**config.mk**
```make
export PLATFORM = ihp-sg13g2
export DESIGN_NAME = alu_exec_pipe
export DESIGN_NICKNAME = d
export VERILOG_FILES = /design/src/rtl/alu_exec_pipe.sv
export SDC_FILE = /design/constraint.sdc
export NUM_CORES = 1
export LEC_CHECK = 0
export ABC_AREA = 0
export CAP_MARGIN = 20
export CORE_MARGIN = 25
export CORE_UTILIZATION = 45
export DETAILED_ROUTE_END_ITERATION = 6
export DONT_BUFFER_PORTS = 1
export HOLD_SLACK_MARGIN = 0.1
export SYNTH_ARGS = -nofsm -noshare
export SYNTH_HDL_FRONTEND = slang
export SYNTH_SLANG_ARGS = --single-unit
```
**constraint.sdc**
```tcl
create_clock -name clk -period 2.4 [get_ports clk]
set_input_delay 0.48 -clock clk [delete_from_list [all_inputs] [get_ports clk]]
set_output_delay 0.48 -clock clk [all_outputs]
set_load 0.02 [all_outputs]
```
**src/rtl/alu_exec_pipe.sv**
```systemverilog
// Two-stage execute pipeline behind the ALU controller: S1 captures the operation,
// S2 holds the computed result, zero flag and tag until downstream takes it.
module alu_exec_pipe #(
  parameter int WIDTH = 32,
  parameter int TAG_W = 5,
  parameter int CNT_W = 16
) (
  input  logic             clk,
  input  logic             reset,
  input  logic             flush,
  input  logic             in_valid,
  output logic             in_ready,
  input  logic [3:0]       in_op,
  input  logic [WIDTH-1:0] in_a,
  input  logic [WIDTH-1:0] in_b,
  input  logic [TAG_W-1:0] in_tag,
  output logic             out_valid,
  input  logic             out_ready,
  output logic [WIDTH-1:0] out_result,
  output logic             out_zero,
  output logic             out_illegal,
  output logic [TAG_W-1:0] out_tag,
  output logic [CNT_W-1:0] done_count,
  output logic [CNT_W-1:0] illegal_count
);

  localparam logic [3:0] OP_AND = 4'b0000;
  localparam logic [3:0] OP_OR  = 4'b0001;
  localparam logic [3:0] OP_ADD = 4'b0010;
  localparam logic [3:0] OP_SUB = 4'b0110;
  localparam logic [3:0] OP_SLT = 4'b0111;
  localparam logic [3:0] OP_NOR = 4'b1100;
  localparam logic [CNT_W-1:0] CNT_ONE = {{(CNT_W-1){1'b0}}, 1'b1};

  logic             s1_valid;
  logic [3:0]       s1_op;
  logic [WIDTH-1:0] s1_a;
  logic [WIDTH-1:0] s1_b;
  logic [TAG_W-1:0] s1_tag;
  logic             s2_valid;

  logic             s2_free;
  logic             s1_adv;
  logic             accept;
  logic             consume;
  logic [WIDTH-1:0] alu_result;
  logic             alu_illegal;
  logic             slt_bit;

  assign s2_free   = !s2_valid || out_ready;
  assign s1_adv    = s1_valid && s2_free;
  assign in_ready  = !flush && (!s1_valid || s2_free);
  assign accept    = in_valid && in_ready;
  assign consume   = s2_valid && out_ready;
  assign out_valid = s2_valid;
  assign slt_bit   = $signed(s1_a) < $signed(s1_b);

  always_comb begin
    alu_result  = '0;
    alu_illegal = 1'b0;
    case (s1_op)
      OP_AND:  alu_result = s1_a & s1_b;
      OP_OR:   alu_result = s1_a | s1_b;
      OP_ADD:  alu_result = s1_a + s1_b;
      OP_SUB:  alu_result = s1_a - s1_b;
      OP_SLT:  alu_result = {{(WIDTH-1){1'b0}}, slt_bit};
      OP_NOR:  alu_result = ~(s1_a | s1_b);
      default: alu_illegal = 1'b1;
    endcase
  end

  // Flush empties both stages; an accept and an advance out of S1 may coincide.
  always_ff @(posedge clk) begin
    if (reset) begin
      s1_valid <= 1'b0;
    end else if (flush) begin
      s1_valid <= 1'b0;
    end else if (accept) begin
      s1_valid <= 1'b1;
    end else if (s1_adv) begin
      s1_valid <= 1'b0;
    end
  end

  always_ff @(posedge clk) begin
    if (accept) begin
      s1_op  <= in_op;
      s1_a   <= in_a;
      s1_b   <= in_b;
      s1_tag <= in_tag;
    end
  end

  always_ff @(posedge clk) begin
    if (reset) begin
      s2_valid    <= 1'b0;
      out_result  <= '0;
      out_zero    <= 1'b0;
      out_illegal <= 1'b0;
      out_tag     <= '0;
    end else begin
      if (flush) begin
        s2_valid <= 1'b0;
      end else if (s1_adv) begin
        s2_valid <= 1'b1;
      end else if (consume) begin
        s2_valid <= 1'b0;
      end
      if (s1_adv) begin
        out_result  <= alu_result;
        out_zero    <= (alu_result == '0);
        out_illegal <= alu_illegal;
        out_tag     <= s1_tag;
      end
    end
  end

  // A result taken in the flush cycle is still counted as consumed.
  always_ff @(posedge clk) begin
    if (reset) begin
      done_count    <= '0;
      illegal_count <= '0;
    end else if (consume) begin
      done_count <= done_count + CNT_ONE;
      if (out_illegal) begin
        illegal_count <= illegal_count + CNT_ONE;
      end
    end
  end

endmodule

```
======== Word-level counts from Yosys, hierarchy flattened ========
Index checks and enable logic that the tools add are counted.
storage, ports and cells
  word-level logic and storage cells ...... 47
  input bits .............................. 78
  memory bits (writable) .................. 0
  memories ................................ 0
  ROM bits ................................ 0
  register bits after elaboration ......... 146
  latch bits .............................. 0
  output and inout bits ................... 73
operators by class
  order comparisons ....................... 1
  add/sub/neg operators ................... 4
  multiplexer cells ....................... 6
  divide/modulo/power cells ............... 0
  eq/ne operators ......................... 5
  reductions and logical operators ........ 16
  multipliers ............................. 0
  bitwise logic cells ..................... 3
  shifts and indexed selects .............. 0
operator list
  operator                                                               count
  32-bit case mux with 6 select lines                                    1
  16-bit by 1-bit adder with 16-bit output, second input constant        2
  32-bit adder                                                           1
  32-bit bitwise AND                                                     1
  32-bit logical NOT                                                     1
  32-bit < comparator                                                    1
  32-bit inverter                                                        1
  32-bit bitwise OR                                                      1
  32-bit subtractor                                                      1
  4-bit by 3-bit equality test with 1-bit output, second input constant  2
  6-bit OR reduction                                                     1
  1-bit two-way mux                                                      5
  4-bit by 1-bit equality test with 1-bit output, second input constant  1
  4-bit by 2-bit equality test with 1-bit output, second input constant  1
  4-bit equality test, second input constant                             1
  1-bit logical AND                                                      4
  4-bit logical NOT                                                      1
  2-bit nonzero test                                                     2
  1-bit logical NOT                                                      3
  1-bit logical OR                                                       2
  2-bit AND reduction                                                    1
  2-bit OR reduction                                                     1

======== Longest topological paths before layout ========
Gate-level depths: netlist of the first run.
  depth in word-level cells ............... 6
  mapped depth ............................ 18
  depth with buffers taken out ............ 14

======== Least setup slack after synthesis of the first run ========
OpenSTA, ideal clock, no wires.
  path type ............................... flip-flop to flip-flop
  from .................................... register s1_a[2]
  to ...................................... register out_zero
  path buffers ............................ 3
  stages on the path, launching flop included .. 18
  required time ........................... 2273 ps
  arrival time ............................ 2283 ps
  library setup time ...................... 127 ps
  path slack .............................. -10 ps
  cells stage by stage .................... dfrbpq_1 buf_16 nand2b_1 o21ai_1 a221oi_1 buf_4 or4_1 buf_8 a221oi_1 nor2_2 a21oi_1 mux2_1 or4_1 nor4_2 and4_1 nand4_1 or4_1 o21ai_1
on the way
  cells in the longest elaborated chain, start to end .. 4
  elaborated cells between the ends (all ways) .. 8
  classes of those cells .................. add/sub (2); order compare (1); mux (1); bitwise (3); reduce/logical (1)
RTL lines
  element                                                                    line  RTL
  from (decl)                                                                37    logic [WIDTH-1:0] s1_a;
  from (signal assigned)                                                     88    s1_a <= in_a;
  parallel branches: the longest is 2 deep, another holds 32-bit subtractor  -
  32-bit case mux with 6 select lines (*)                                    61    case (s1_op)
  32-bit logical NOT (*)                                                     111   out_zero <= (alu_result == '0);
  to (signal assigned)                                                       111
  to (decl)                                                                  20    output logic out_zero,
Mark *: on every way between the ends.
A chain may end at the register's enable or synchronous reset.

======== Final worst setup path of the first run ========
  from .................................... register s1_b[6]
  to ...................................... register out_zero
on the way
  cells in the longest elaborated chain, start to end .. 4
  elaborated cells between the ends (all ways) .. 8
  classes of those cells .................. add/sub (2); order compare (1); mux (1); bitwise (3); reduce/logical (1)
RTL lines
  element                                                                    line  RTL
  from (decl)                                                                38    logic [WIDTH-1:0] s1_b;
  from (signal assigned)                                                     89    s1_b <= in_b;
  parallel branches: the longest is 2 deep, another holds 32-bit subtractor  -
  32-bit case mux with 6 select lines (*)                                    61
  32-bit logical NOT (*)                                                     111
Marked as above.

==> summary.txt, run 1 <==
antenna cells - 0
synthesis-stage register bit count - 146
dpl cell area - 23000 sq um
clock sinks - 146
status - finished with violations
vias after detailed routing - 11700
RSZ-0062 raised after global routing - yes
Peak VDD IR - 0.00966 V
Metal3 Routed Length - 22.4 mm
sequential share of the synthesized area - 34.9%
TritonCTS clock tree - built
R2R depth - 17
final period utilization - 112%
Post-Place Cells - 1854
r2r setup slk - -300 ps
setup TNS - -853 ps
first-pass GRT wire length - 78.0 mm
clock tree buffer depth - 3
Lkg Pwr - 1360 nW
worst endpoint required time - 2650 ps
dpl hpwl - 41.3 mm
largest net degree at the start of global routing - 67
Post-synth top flop - dfrbpq_1
die width - 263 um
hold path cells - 1
Worst slew margin - 84.1%
CP Capture Type - register
Initial Utilization - 45.5%
final cell count without fillers - 1940
critical path fanouts, max - 5
Worst Setup Start Kind - register
Post-Syn Instances - 1461
Area growth, synth to finish - 22.2%
# setup viols final - 8
FP Rows - 56
Avg Inst Size Synth - 14.0 sq um
fin crit period - 2700 ps
Tot Pwr - 9.37 mW
fmax - 0.371 GHz
Final WS setup - -298 ps
Fillers - 2621
# Taps - 0
DRT Wirelength - 51.8 mm
PD cells - 374 nW/um^2
Hold Path Class - primary input to register
I/O Buffers - 0
Slew Viols, Final - 0
CTS buffer count - 49
Fin. Hold Viols - 0
Least-Margin Pin Slew - 399 ps
Synth Cell Area - 20500 sq um
R2R Path End - out_zero$_SDFFE_PP0P_
worst setup path category - register to register
initial DRC count - 901
fin area - 25000 sq um
DRC - 0
Max Cap Viol - 0
failing checks - max-fanout violations, negative setup slack
post-route ant nets - 0
hold path start - flush
H-tree depth - 5
DRT Metal2 WL - 25.7 mm
Root Buffer Master - buf_8
Worst Hold Margin - 169 ps
yosys synthesis warning count - 1
clock latency on the worst-skew pair - 370 ps
Total GRT Usage - 9.66%
max-fanout violation count - 1
R2R Path Start - s1_b[6]$_DFFE_PP_
grt total ovfl - 0
post-synth cell types - 41
vias in the first global route - 11400
Hold Path End - out_valid$_SDFFE_PP0P_
# hold bufs at CTS - 0
routability cong. - 0.549
fin nets - 2006
routed wl Metal4 - 3.65 mm
initial antenna violation count - 0
routed wire length per instance - 26.7 um
Top Ports - 151
die area - 69300 sq um
drt first pass iters - 5
clock transition at the registers of the reported paths - 30 ps
Die Y - 263 um
Vias per Instance - 6.05
CP Data Arrival Time - 2940 ps
layout cell share with drive strength beyond 1 - 8.87%
Clock Skews - 10.8 ps
Core ar. - 45000 sq um
-- cells in the mapped netlist (3+ instances only) --
library cell | instances | share of area [%]
nand2b_1 | 26 | 1.2
xor2_1 | 34 | 2.4
and3_1 | 13 | 0.81
nand3_1 | 54 | 2.4
a22oi_1 | 41 | 2.2
or3_1 | 11 | 0.68
buf_8 | 13 | 1.5
inv_1 | 53 | 1.4
or4_1 | 16 | 1.1
nand2_1 | 124 | 4.4
buf_4 | 19 | 1.3
buf_16 | 3 | 0.66
nand3b_1 | 9 | 0.56
and2_1 | 32 | 1.4
buf_1 | 83 | 2.9
mux2_1 | 83 | 7.4
nor2b_1 | 29 | 1.3
a21oi_1 | 89 | 3.9
or2_1 | 14 | 0.62
nor3_1 | 62 | 2.7
xnor2_1 | 43 | 3.0
nor4_1 | 15 | 0.80
nor2_2 | 5 | 0.27
nor2_1 | 186 | 6.6
and4_1 | 5 | 0.35
nand4_1 | 24 | 1.3
dfrbpq_1 | 146 | 35
o21ai_1 | 137 | 6.1
buf_2 | 21 | 0.93
a221oi_1 | 33 | 2.3
a21o_1 | 23 | 1.4
-- registers in the layout, summed over array words and instances, names as in the netlist --
register and flops:
out_illegal 1, done_count 16, out_zero 1, out_valid 1, s1_tag 5, s1_op 4, s1_valid 1, out_tag 5
s1_a 32, s1_b 32, illegal_count 16, out_result 32
-- cell families (layout without fill, tap and decap cells) --
group           after synthesis  after routing  share of synthesized area, %
other cells                   1            146                        0.0354
xor+xnor                     77             77                          5.46
simple gates                633            633                          27.1
mux                          84             84                          7.45
buf+inv                     195            529                          8.93
compound gates              325            325                          16.1
flops                       146            146                          34.9
-- where the power goes --
part	total, mW	internal, mW	switching, mW
Combinational	2.73	1.19	1.54
Sequential	3.71	3.54	0.170
Clock	2.93	1.99	0.938
Total	9.37	6.72	2.65
-- cell usage in the layout, fill, tap and decap left out, types with 5 or more instances in the layout --
| cell type | count |
|---|---|
| or4_1 | 16 |
| buf_1 | 351 |
| nor4_2 | 9 |
| a221oi_1 | 33 |
| o21ai_1 | 137 |
| a22oi_1 | 41 |
| nand2_1 | 123 |
| inv_1 | 67 |
| a21o_1 | 22 |
| a21oi_1 | 77 |
| nor3_1 | 58 |
| and3_1 | 12 |
| nor2b_1 | 28 |
| buf_2 | 44 |
| mux2_1 | 83 |
| or3_1 | 11 |
| a21oi_2 | 14 |
| xnor2_1 | 43 |
| and2_1 | 32 |
| dfrbpq_2 | 13 |
| nand3b_1 | 9 |
| nor3_2 | 6 |
| and4_1 | 5 |
| dfrbpq_1 | 133 |
| nor4_1 | 8 |
| tiehi | 146 |
| nand4_1 | 24 |
| buf_8 | 38 |
| buf_4 | 10 |
| or2_1 | 13 |
| buf_16 | 16 |
| nand3_1 | 54 |
| nor2_2 | 8 |
| xor2_1 | 34 |
| nand2b_1 | 25 |
| nor2_1 | 183 |
-- worst max-delay path, cell delays in order, from the launching register on --
cell and delay (ps):
dfrbpq_2 210, xnor2_1 120, nand3_1 150, a221oi_1 130
buf_2 130, or4_1 120, a22oi_1 110, buf_1 110
nor4_2 170, a21oi_1 70, a221oi_1 190, xnor2_1 100
a221oi_1 250, buf_2 160, and4_1 160, nand4_1 120
or4_1 180, o21ai_1 90
-- timing repair --
action                                  4_1_cts  5_1_grt
cloned                                        0        0
setup buffers                                14       14
pin swaps                                    31       29
endpoints found under the setup margin       11       13
hold endpoints to repair                      0        0
resized for setup                            31       29
-- how the worst max path moves through the flow --
| stage | slack [ps] | from | endpoint | cells past startpoint |
|---|---|---|---|---|
| floorplan | 3 | s1_a[2]$_DFFE_PP_ | out_zero$_SDFFE_PP0P_ | 17 |
| detailed placement | -320 | s1_a[3]$_DFFE_PP_ | out_zero$_SDFFE_PP0P_ | 16 |
| CTS | -230 | s1_b[4]$_DFFE_PP_ | out_zero$_SDFFE_PP0P_ | 16 |
| global placement | -300 | s1_a[3]$_DFFE_PP_ | out_zero$_SDFFE_PP0P_ | 16 |
| global route | -460 | s1_a[4]$_DFFE_PP_ | out_zero$_SDFFE_PP0P_ | 17 |
| finish | -300 | s1_b[6]$_DFFE_PP_ | out_zero$_SDFFE_PP0P_ | 17 |
-- metrics by stage --
stage                     setup slack, ps  util [%]
after CTS                            -227      55.1
after global routing                 -465      55.6
after global placement               -301      51.1
after floorplan                      2.71         -
after detailed placement             -322      51.1
final                                -298      55.6
-- area by class of cell --
| class | instances | area [sq um] | area share [%] |
|---|---|---|---|
| Clock buffer | 49 | 1500 | 6.01 |
| Inverter | 56 | 318 | 1.27 |
| Sequential cell | 146 | 7180 | 28.7 |
| Timing Repair Buffer | 410 | 3210 | 12.8 |
| Clock inverter | 14 | 76.2 | 0.304 |
| Tie cell | 146 | 1060 | 4.23 |
| Multi-Input combinational cell | 1119 | 11700 | 46.7 |
-- metal layers --
layer	vias to the layer above	global-route usage, %	part of all wire (%)
Metal5	-	0	0.17
Metal4	9	0.519	7.0
Metal3	492	15.1	43
Metal2	5260	24.0	49
Metal1	5984	-	-
Power figures use the tool's default switching activity.
==> run 2, diff against run 1 <==
--- a/config.mk
+++ b/config.mk
@@ -7,11 +7,13 @@
 export LEC_CHECK = 0
 export ABC_AREA = 0
 export CAP_MARGIN = 20
+export CORE_ASPECT_RATIO = 0.75
 export CORE_MARGIN = 25
-export CORE_UTILIZATION = 45
+export CORE_UTILIZATION = 59
 export DETAILED_ROUTE_END_ITERATION = 6
 export DONT_BUFFER_PORTS = 1
 export HOLD_SLACK_MARGIN = 0.1
+export PLACE_DENSITY = 0.8
 export SYNTH_ARGS = -nofsm -noshare
 export SYNTH_HDL_FRONTEND = slang
 export SYNTH_SLANG_ARGS = --single-unit
==> run 2 against run 1 <==
  * The flow still finishes with violations (max-fanout violations, negative setup slack)
  * Total power rose by 0.67%
  * Critical path depth down 1
  * Sequential power about the same
  * Via count is 5.1% higher
  * Core utilization is 18 points higher
  * Setup slack lost 59 ps
  * Fmax down 2.1%
  * Final cell count increased by 0.41%
  * Worst hold slack lost 4.6 ps
  * Sequential share of layout area hardly changed
  * Non-clock buffer count grew 8
  * Flip-flop and latch count unchanged
  * Critical path type unchanged
  * Largest power group unchanged
  * Highest routed layer unchanged
==> summary.txt, run 2 (synthesized netlist as in run 1, its figures left out) <==
most common cell after layout, fill and taps aside - buf_1
grt total ovfl - 0 (unchanged)
Area growth, synth to finish - 22.4%
Fillers - 1534 (-41%)
initial DRC count - 1097 (+22%)
I/O Buffers - 0 (unchanged)
H-tree depth - 5 (unchanged)
Worst Setup Start Kind - register
FP Rows - 42 (-25%)
# Taps - 0 (unchanged)
worst setup path category - register to register
TritonCTS clock tree - built
DRT Wirelength - 53.6 mm (+3.3%)
PD cells - 376 nW/um^2 (+0.51%)
Worst Hold Margin - 165 ps (-4.65 ps)
antenna cells - 0 (unchanged)
busiest grt layer - Metal2
fin nets - 2014 (+0.40%)
clock transition at the registers of the reported paths - 30 ps (about the same)
clock latency on the worst-skew pair - 380 ps (about the same)
first-pass GRT wire length - 81.3 mm (+4.3%)
Least-Margin Pin Slew - 510 ps (+111 ps)
status - finished with violations
GRT Metal2 Usage - 29.9% (+5.9 points)
clock sinks - 146 (unchanged)
CP Capture Type - register
Peak VDD IR - 0.0159 V (+64%)
Max Cap Viol - 0 (unchanged)
CP Data Arrival Time - 3010 ps (+70 ps)
Lkg Pwr - 724 nW (-47%)
vias in the first global route - 11800 (+4.0%)
final period utilization - 115% (+2.5 points)
Slew Viols, Final - 0 (unchanged)
post-route ant nets - 0 (unchanged)
routability cong. - 0.538 (-2.0%)
Initial Utilization - 60.1% (+15 points)
dpl hpwl - 40.4 mm (-2.1%)
max-fanout violation count - 1 (unchanged)
die width - 265 um (+0.68%)
biggest regs - out_result (32), s1_a (32), s1_b (32)
initial antenna violation count - 0 (unchanged)
Total GRT Usage - 12.4% (+2.7 points)
Vias per Instance - 6.34 (+4.7%)
Clock Skews - 14.1 ps (+3.36 ps)
CTS buffer count - 49 (unchanged)
RSZ-0062 raised after global routing - yes
routed wire length per instance - 27.5 um (+2.9%)
DRC - 0 (unchanged)
fmax - 0.363 GHz (-2.1%)
most frequent cells in the layout - 364 x buf_1, 181 x nor2_1, 146 x tiehi, 137 x o21ai_1, 133 x dfrbpq_1
die area - 56000 sq um (-19%)
Final WS setup - -358 ps (-59.3 ps)
Top Ports - 151 (unchanged)
critical path fanouts, max - 4 (-1)
layout cell share with drive strength beyond 1 - 8.57% (-0.29 points)
# setup viols final - 11 (+3)
largest net degree at the start of global routing - 67 (unchanged)
fin crit period - 2760 ps (+59.3 ps)
Worst slew margin - 79.7% (-4.4 points)
drt first pass iters - 5 (unchanged)
vias after detailed routing - 12300 (+5.1%)
failing checks - max-fanout violations, negative setup slack
Die Y - 211 um (-20%)
GRT Metal3 Usage - 20.1% (+5.0 points)
Metal4 usage - 0.446% (-0.072 points)
clock tree buffer depth - 3 (unchanged)
setup TNS - -1940 ps (-1090 ps)
Core ar. - 34100 sq um (-24%)
Place WS - -344 ps (-21.6 ps)
Root Buffer Master - buf_8
Fin. Hold Viols - 0 (unchanged)
worst endpoint required time - 2650 ps (about the same)
Hold Path Class - primary input to register
==> run 2: path summary, 6_finish.rpt <==
path                                     startpoint                      end  slack [ps]  cells past startpoint
worst min-delay path                          reset  out_tag[3]$_SDFFE_PP0P_         160                      1
worst max-delay path              s1_a[6]$_DFFE_PP_    out_zero$_SDFFE_PP0P_        -360                     16
worst max register to register    s1_a[6]$_DFFE_PP_    out_zero$_SDFFE_PP0P_        -360                     16
worst min register to register  s1_tag[1]$_DFFE_PP_  out_tag[1]$_SDFFE_PP0P_         290                      2
==> run 2: area by class of cell <==
| class | instances | area, sq um | share of cell area, % |
|---|---|---|---|
| clock buffer | 49 | 1500 | 6.00 |
| clock inverter | 14 | 76.2 | 0.304 |
| inverter | 56 | 319 | 1.27 |
| multi-input combinational | 1119 | 11700 | 46.6 |
| sequential | 146 | 7180 | 28.6 |
| tie | 146 | 1060 | 4.23 |
| timing repair buffer | 418 | 3250 | 13.0 |
==> run 2: worst max-delay path, cell delays in order (launching register included) <==
cell and delay (ps):
dfrbpq_2 200, xnor2_1 150, nand3_1 140, a221oi_1 200, or4_1 230, a22oi_1 170
buf_1 120, nor3_2 120, buf_2 110, buf_2 80, nor4_1 50, or4_1 230
nor4_2 160, and4_1 240, nand4_1 170, or4_1 190, o21ai_1 70
==> run 2: timing repair <==
item	4_1_cts	5_1_grt
gates resized for setup	33	32
hold buffers	0	0
pin swaps	32	44
setup buffers	42	19
setup endpoints to repair	9	13
cloned	0	0
==> run 2: per-stage QoR <==
step / util, % / std cells / area [sq um] / power, mW
2_1_floorplan: - / 1606 / 21500 / 5.50
3_3_place_gp: 67.0 / 1836 / 22800 / 6.14
3_5_place_dp: 67.0 / 1836 / 22800 / 6.21
4_1_cts: 73.0 / 1937 / 24900 / 9.25
5_1_grt: 73.6 / 1948 / 25100 / 9.82
6_report: 73.6 / 1948 / 25100 / 9.43
==> run 2: per-layer routing <==
metal | vias to the layer above | routed length [um]
Metal1 | 5992 | -
Metal2 | 5596 | 25500
Metal3 | 742 | 23700
Metal4 | 18 | 4320
Metal5 | - | 88
==> run 2: where the power goes <==
part | internal, mW | switching [mW]
logic | 1.19 | 1.60
registers | 3.54 | 0.185
clock network | 1.99 | 0.919
total | 6.72 | 2.71
==> run 3, diff against run 2 <==
==> config.mk (replaced) <==
export PLATFORM = ihp-sg13g2
export DESIGN_NAME = alu_exec_pipe
export DESIGN_NICKNAME = d
export VERILOG_FILES = /design/src/rtl/alu_exec_pipe.sv
export SDC_FILE = /design/constraint.sdc
export NUM_CORES = 1
export LEC_CHECK = 0
export ABC_AREA = 1
export CAP_MARGIN = 20
export CORE_ASPECT_RATIO = 1.25
export CORE_MARGIN = 25
export CORE_UTILIZATION = 58
export DETAILED_ROUTE_END_ITERATION = 6
export DONT_BUFFER_PORTS = 1
export HOLD_SLACK_MARGIN = 0.1
export PLACE_DENSITY = 0.79
export SYNTH_ARGS = -nofsm -noshare
export SYNTH_HDL_FRONTEND = slang
export SYNTH_SLANG_ARGS = --single-unit
==> run 3 against run 2 <==
  * The run still ends with max-fanout violations, negative setup slack unresolved
  * Non-clock buffer count is 103 lower
  * Sequential power is 3% lower
  * Fmax decreased by 6.9%
  * Total power decreased by 14%
  * Clock power about the same
  * Worst hold slack about the same
  * Die area down 13%
  * Synthesized cell count decreased by 13%
  * Clock skew is 5.6 ps higher
  * Sequential share of layout area increased by 4.3 points
  * Final area is 13% lower
  * Critical endpoint unchanged
  * Highest routed layer unchanged
==> summary.txt, run 3 <==
first-pass GRT wire length - 60.5 mm (-26%)
Max Cap Viol - 0 (unchanged)
clock transition at the registers of the reported paths - 30 ps (about the same)
CP Data Arrival Time - 3210 ps (+200 ps)
most frequent cells in the layout - 293 x buf_1, 189 x nor2_1, 155 x inv_1, 146 x tiehi, 139 x dfrbpq_1
Post-Place Cells - 1630 (-11%)
FF+latch area - 7170 sq um (-0.15%)
dpl hpwl - 30.1 mm (-26%)
hold path start - reset
family with the most delay on the worst path - simple AND/OR/NAND/NOR gates
Total GRT Usage - 10.5% (-1.9 points)
failing checks - max-fanout violations, negative setup slack
Post-Syn Instances - 1264 (-13%)
vias after detailed routing - 9759 (-21%)
hold path cells - 1 (unchanged)
fin nets - 1809 (-10%)
final period utilization - 123% (+8.5 points)
fin area - 21800 sq um (-13%)
Clock Skews - 19.8 ps (+5.65 ps)
post-synth cell types - 32 (-22%)
routed wire length per instance - 22.7 um (-18%)
Vias per Instance - 5.60 (-12%)
yosys synthesis warning count - 1 (unchanged)
Lkg Pwr - 574 nW (-21%)
CP Capture Type - register
Avg Inst Size Synth - 13.4 sq um (-4.5%)
H-tree depth - 5 (unchanged)
Synth Cell Area - 16900 sq um (-17%)
synthesis-stage register bit count - 146 (unchanged)
TritonCTS clock tree - built
Post-synth top flop - dfrbpq_1
Synth top area share - 42.3% (+7.4 points)
layout cell share with drive strength beyond 1 - 14.5% (+5.9 points)
leading area contributor after synthesis - dfrbpq_1
FP Rows - 50 (+19%)
PD cells - 373 nW/um^2 (-0.82%)
Tot Pwr - 8.12 mW (-14%)
Fin. Hold Viols - 0 (unchanged)
Core ar. - 28800 sq um (-16%)
DRT Wirelength - 39.5 mm (-26%)
Slew Viols, Final - 0 (unchanged)
fin crit period - 2960 ps (+204 ps)
I/O Buffers - 0 (unchanged)
Root Buffer Master - buf_8
most common cell after layout, fill and taps aside - buf_1
max-fanout violation count - 1 (unchanged)
die width - 203 um (-24%)
fmax - 0.338 GHz (-6.9%)
r2r setup slk - -560 ps (-200 ps)
drt first pass iters - 5 (unchanged)
Top Ports - 151 (unchanged)
worst setup path category - register to register
Area contributors post-synth - dfrbpq_1 42%, nor2_1 8.4%, nand2_1 6.9%
Synth top cells by count - 195 x nor2_1, 160 x nand2_1, 157 x inv_1
Peak VDD IR - 0.0272 V (+72%)
final cell count without fillers - 1744 (-10%)
RSZ-0062 raised after global routing - yes
post-layout util - 75.7% (+2.1 points)
Initial Utilization - 58.8% (-1.3 points)
initial DRC count - 605 (-45%)
most frequent cell after synthesis - nor2_1
Worst Hold Margin - 165 ps (+0.376 ps)
status - finished with violations
largest net degree at the start of global routing - 34 (-49%)
R2R depth - 37 (+21)
# hold bufs at CTS - 0 (unchanged)
slowest CP cell - dfrbpq_2
vias in the first global route - 9228 (-22%)
grt total ovfl - 0 (unchanged)
R2R Path Start - s1_b[1]$_DFFE_PP_
Worst Setup Start Kind - register
R2R Path End - out_zero$_SDFFE_PP0P_
Worst slew margin - 83.8% (+4.1 points)
Hold Path Class - primary input to register
sequential share of the synthesized area - 42.3% (+7.4 points)
worst path bufs/invs - 1 (-2)
CTS buffer count - 49 (unchanged)
Least-Margin Pin Slew - 407 ps (-104 ps)
post-route ant nets - 0 (unchanged)
# Taps - 0 (unchanged)
Place WS - -458 ps (-114 ps)
max incr delay on CP - 210 ps (-30 ps)
initial antenna violation count - 0 (unchanged)
routability cong. - 0.529 (-1.6%)
clock sinks - 146 (unchanged)
# setup viols final - 13 (+2)
Die Y - 241 um (+14%)
Area growth, synth to finish - 28.8%
critical path fanouts, max - 3 (-1)
most used cell, CP - nand2_2
clock latency on the worst-skew pair - 380 ps (about the same)
clock tree buffer depth - 3 (unchanged)
Final WS setup - -562 ps (-204 ps)
setup TNS - -4400 ps (-2450 ps)
DRC - 0 (unchanged)
biggest regs - out_result (32), s1_a (32), s1_b (32)
dpl cell area - 19600 sq um (-14%)
worst endpoint required time - 2650 ps (about the same)
Fillers - 1298 (-15%)
multi-input logic area - 8720 sq um (-25%)
Hold Path End - out_illegal$_SDFFE_PP0P_
antenna cells - 0 (unchanged)
die area - 48800 sq um (-13%)
-- run 3: worst max path at each step --
stage | start | end | slack [ps] | cells past startpoint
6_report | s1_b[1]$_DFFE_PP_ | out_zero$_SDFFE_PP0P_ | -560 | 37
2_1_floorplan | s1_b[1]$_DFFE_PP_ | out_zero$_SDFFE_PP0P_ | -120 | 36
4_1_cts | s1_b[1]$_DFFE_PP_ | out_zero$_SDFFE_PP0P_ | -420 | 36
3_3_place_gp | out_ready | out_zero$_SDFFE_PP0P_ | -400 | 29
3_5_place_dp | out_ready | out_zero$_SDFFE_PP0P_ | -460 | 29
5_1_grt | s1_b[1]$_DFFE_PP_ | out_zero$_SDFFE_PP0P_ | -870 | 34
-- run 3: cells by family (layout without fill, tap and decap cells) --
| group | Yosys count | count (layout) | synth area share (%) |
|---|---|---|---|
| buf+inv | 203 | 538 | 7.17 |
| mux | 43 | 43 | 4.61 |
| compound gates | 256 | 256 | 14.6 |
| other cells | 1 | 146 | 0.0429 |
| flops | 146 | 146 | 42.3 |
| xor+xnor | 15 | 15 | 1.29 |
| simple gates | 600 | 600 | 30.0 |
-- run 3: report_power, final --
group	internal [mW]	switching [mW]	total, mW
registers	3.49	0.127	3.62
clock network	2.00	0.902	2.90
logic	0.663	0.941	1.60
total	6.15	1.97	8.12
-- run 3: final cells by class --
type	count	area share (%)
Clock inverter	14	0.350
Timing Repair Buffer	315	10.8
Tie cell	146	4.86
Multi-Input combinational cell	914	40.0
Clock buffer	50	6.94
Inverter	159	4.14
Sequential cell	146	32.9
-- run 3: metal layers --
metal / wire, um / global-route usage, % / share of wire [%] / up-vias
Metal5: 6 / 0 / 0.015 / -
Metal4: 2990 / 0.547 / 7.6 / 4
Metal3: 15500 / 15.0 / 39 / 421
Metal2: 21100 / 28.1 / 53 / 4294
Metal1: - / - / - / 5040
-- run 3: repair_timing --
action / in CTS / in global routing
gates resized for setup: 23 / 54
gates cloned: 0 / 0
pin swaps: 11 / 28
setup buffers: 40 / 18
endpoints found under the setup margin: 12 / 23
-- run 3: worst reg2reg max path: cells and delay by family (launching register included) --
kind                   cells  stage delay (ps)
XOR/XNOR                   1              140
AND/OR/NAND/NOR           31             2040
flip-flops                 1              210
buffers and inverters      1               90
AO/OA/AOI/OAI              4              350
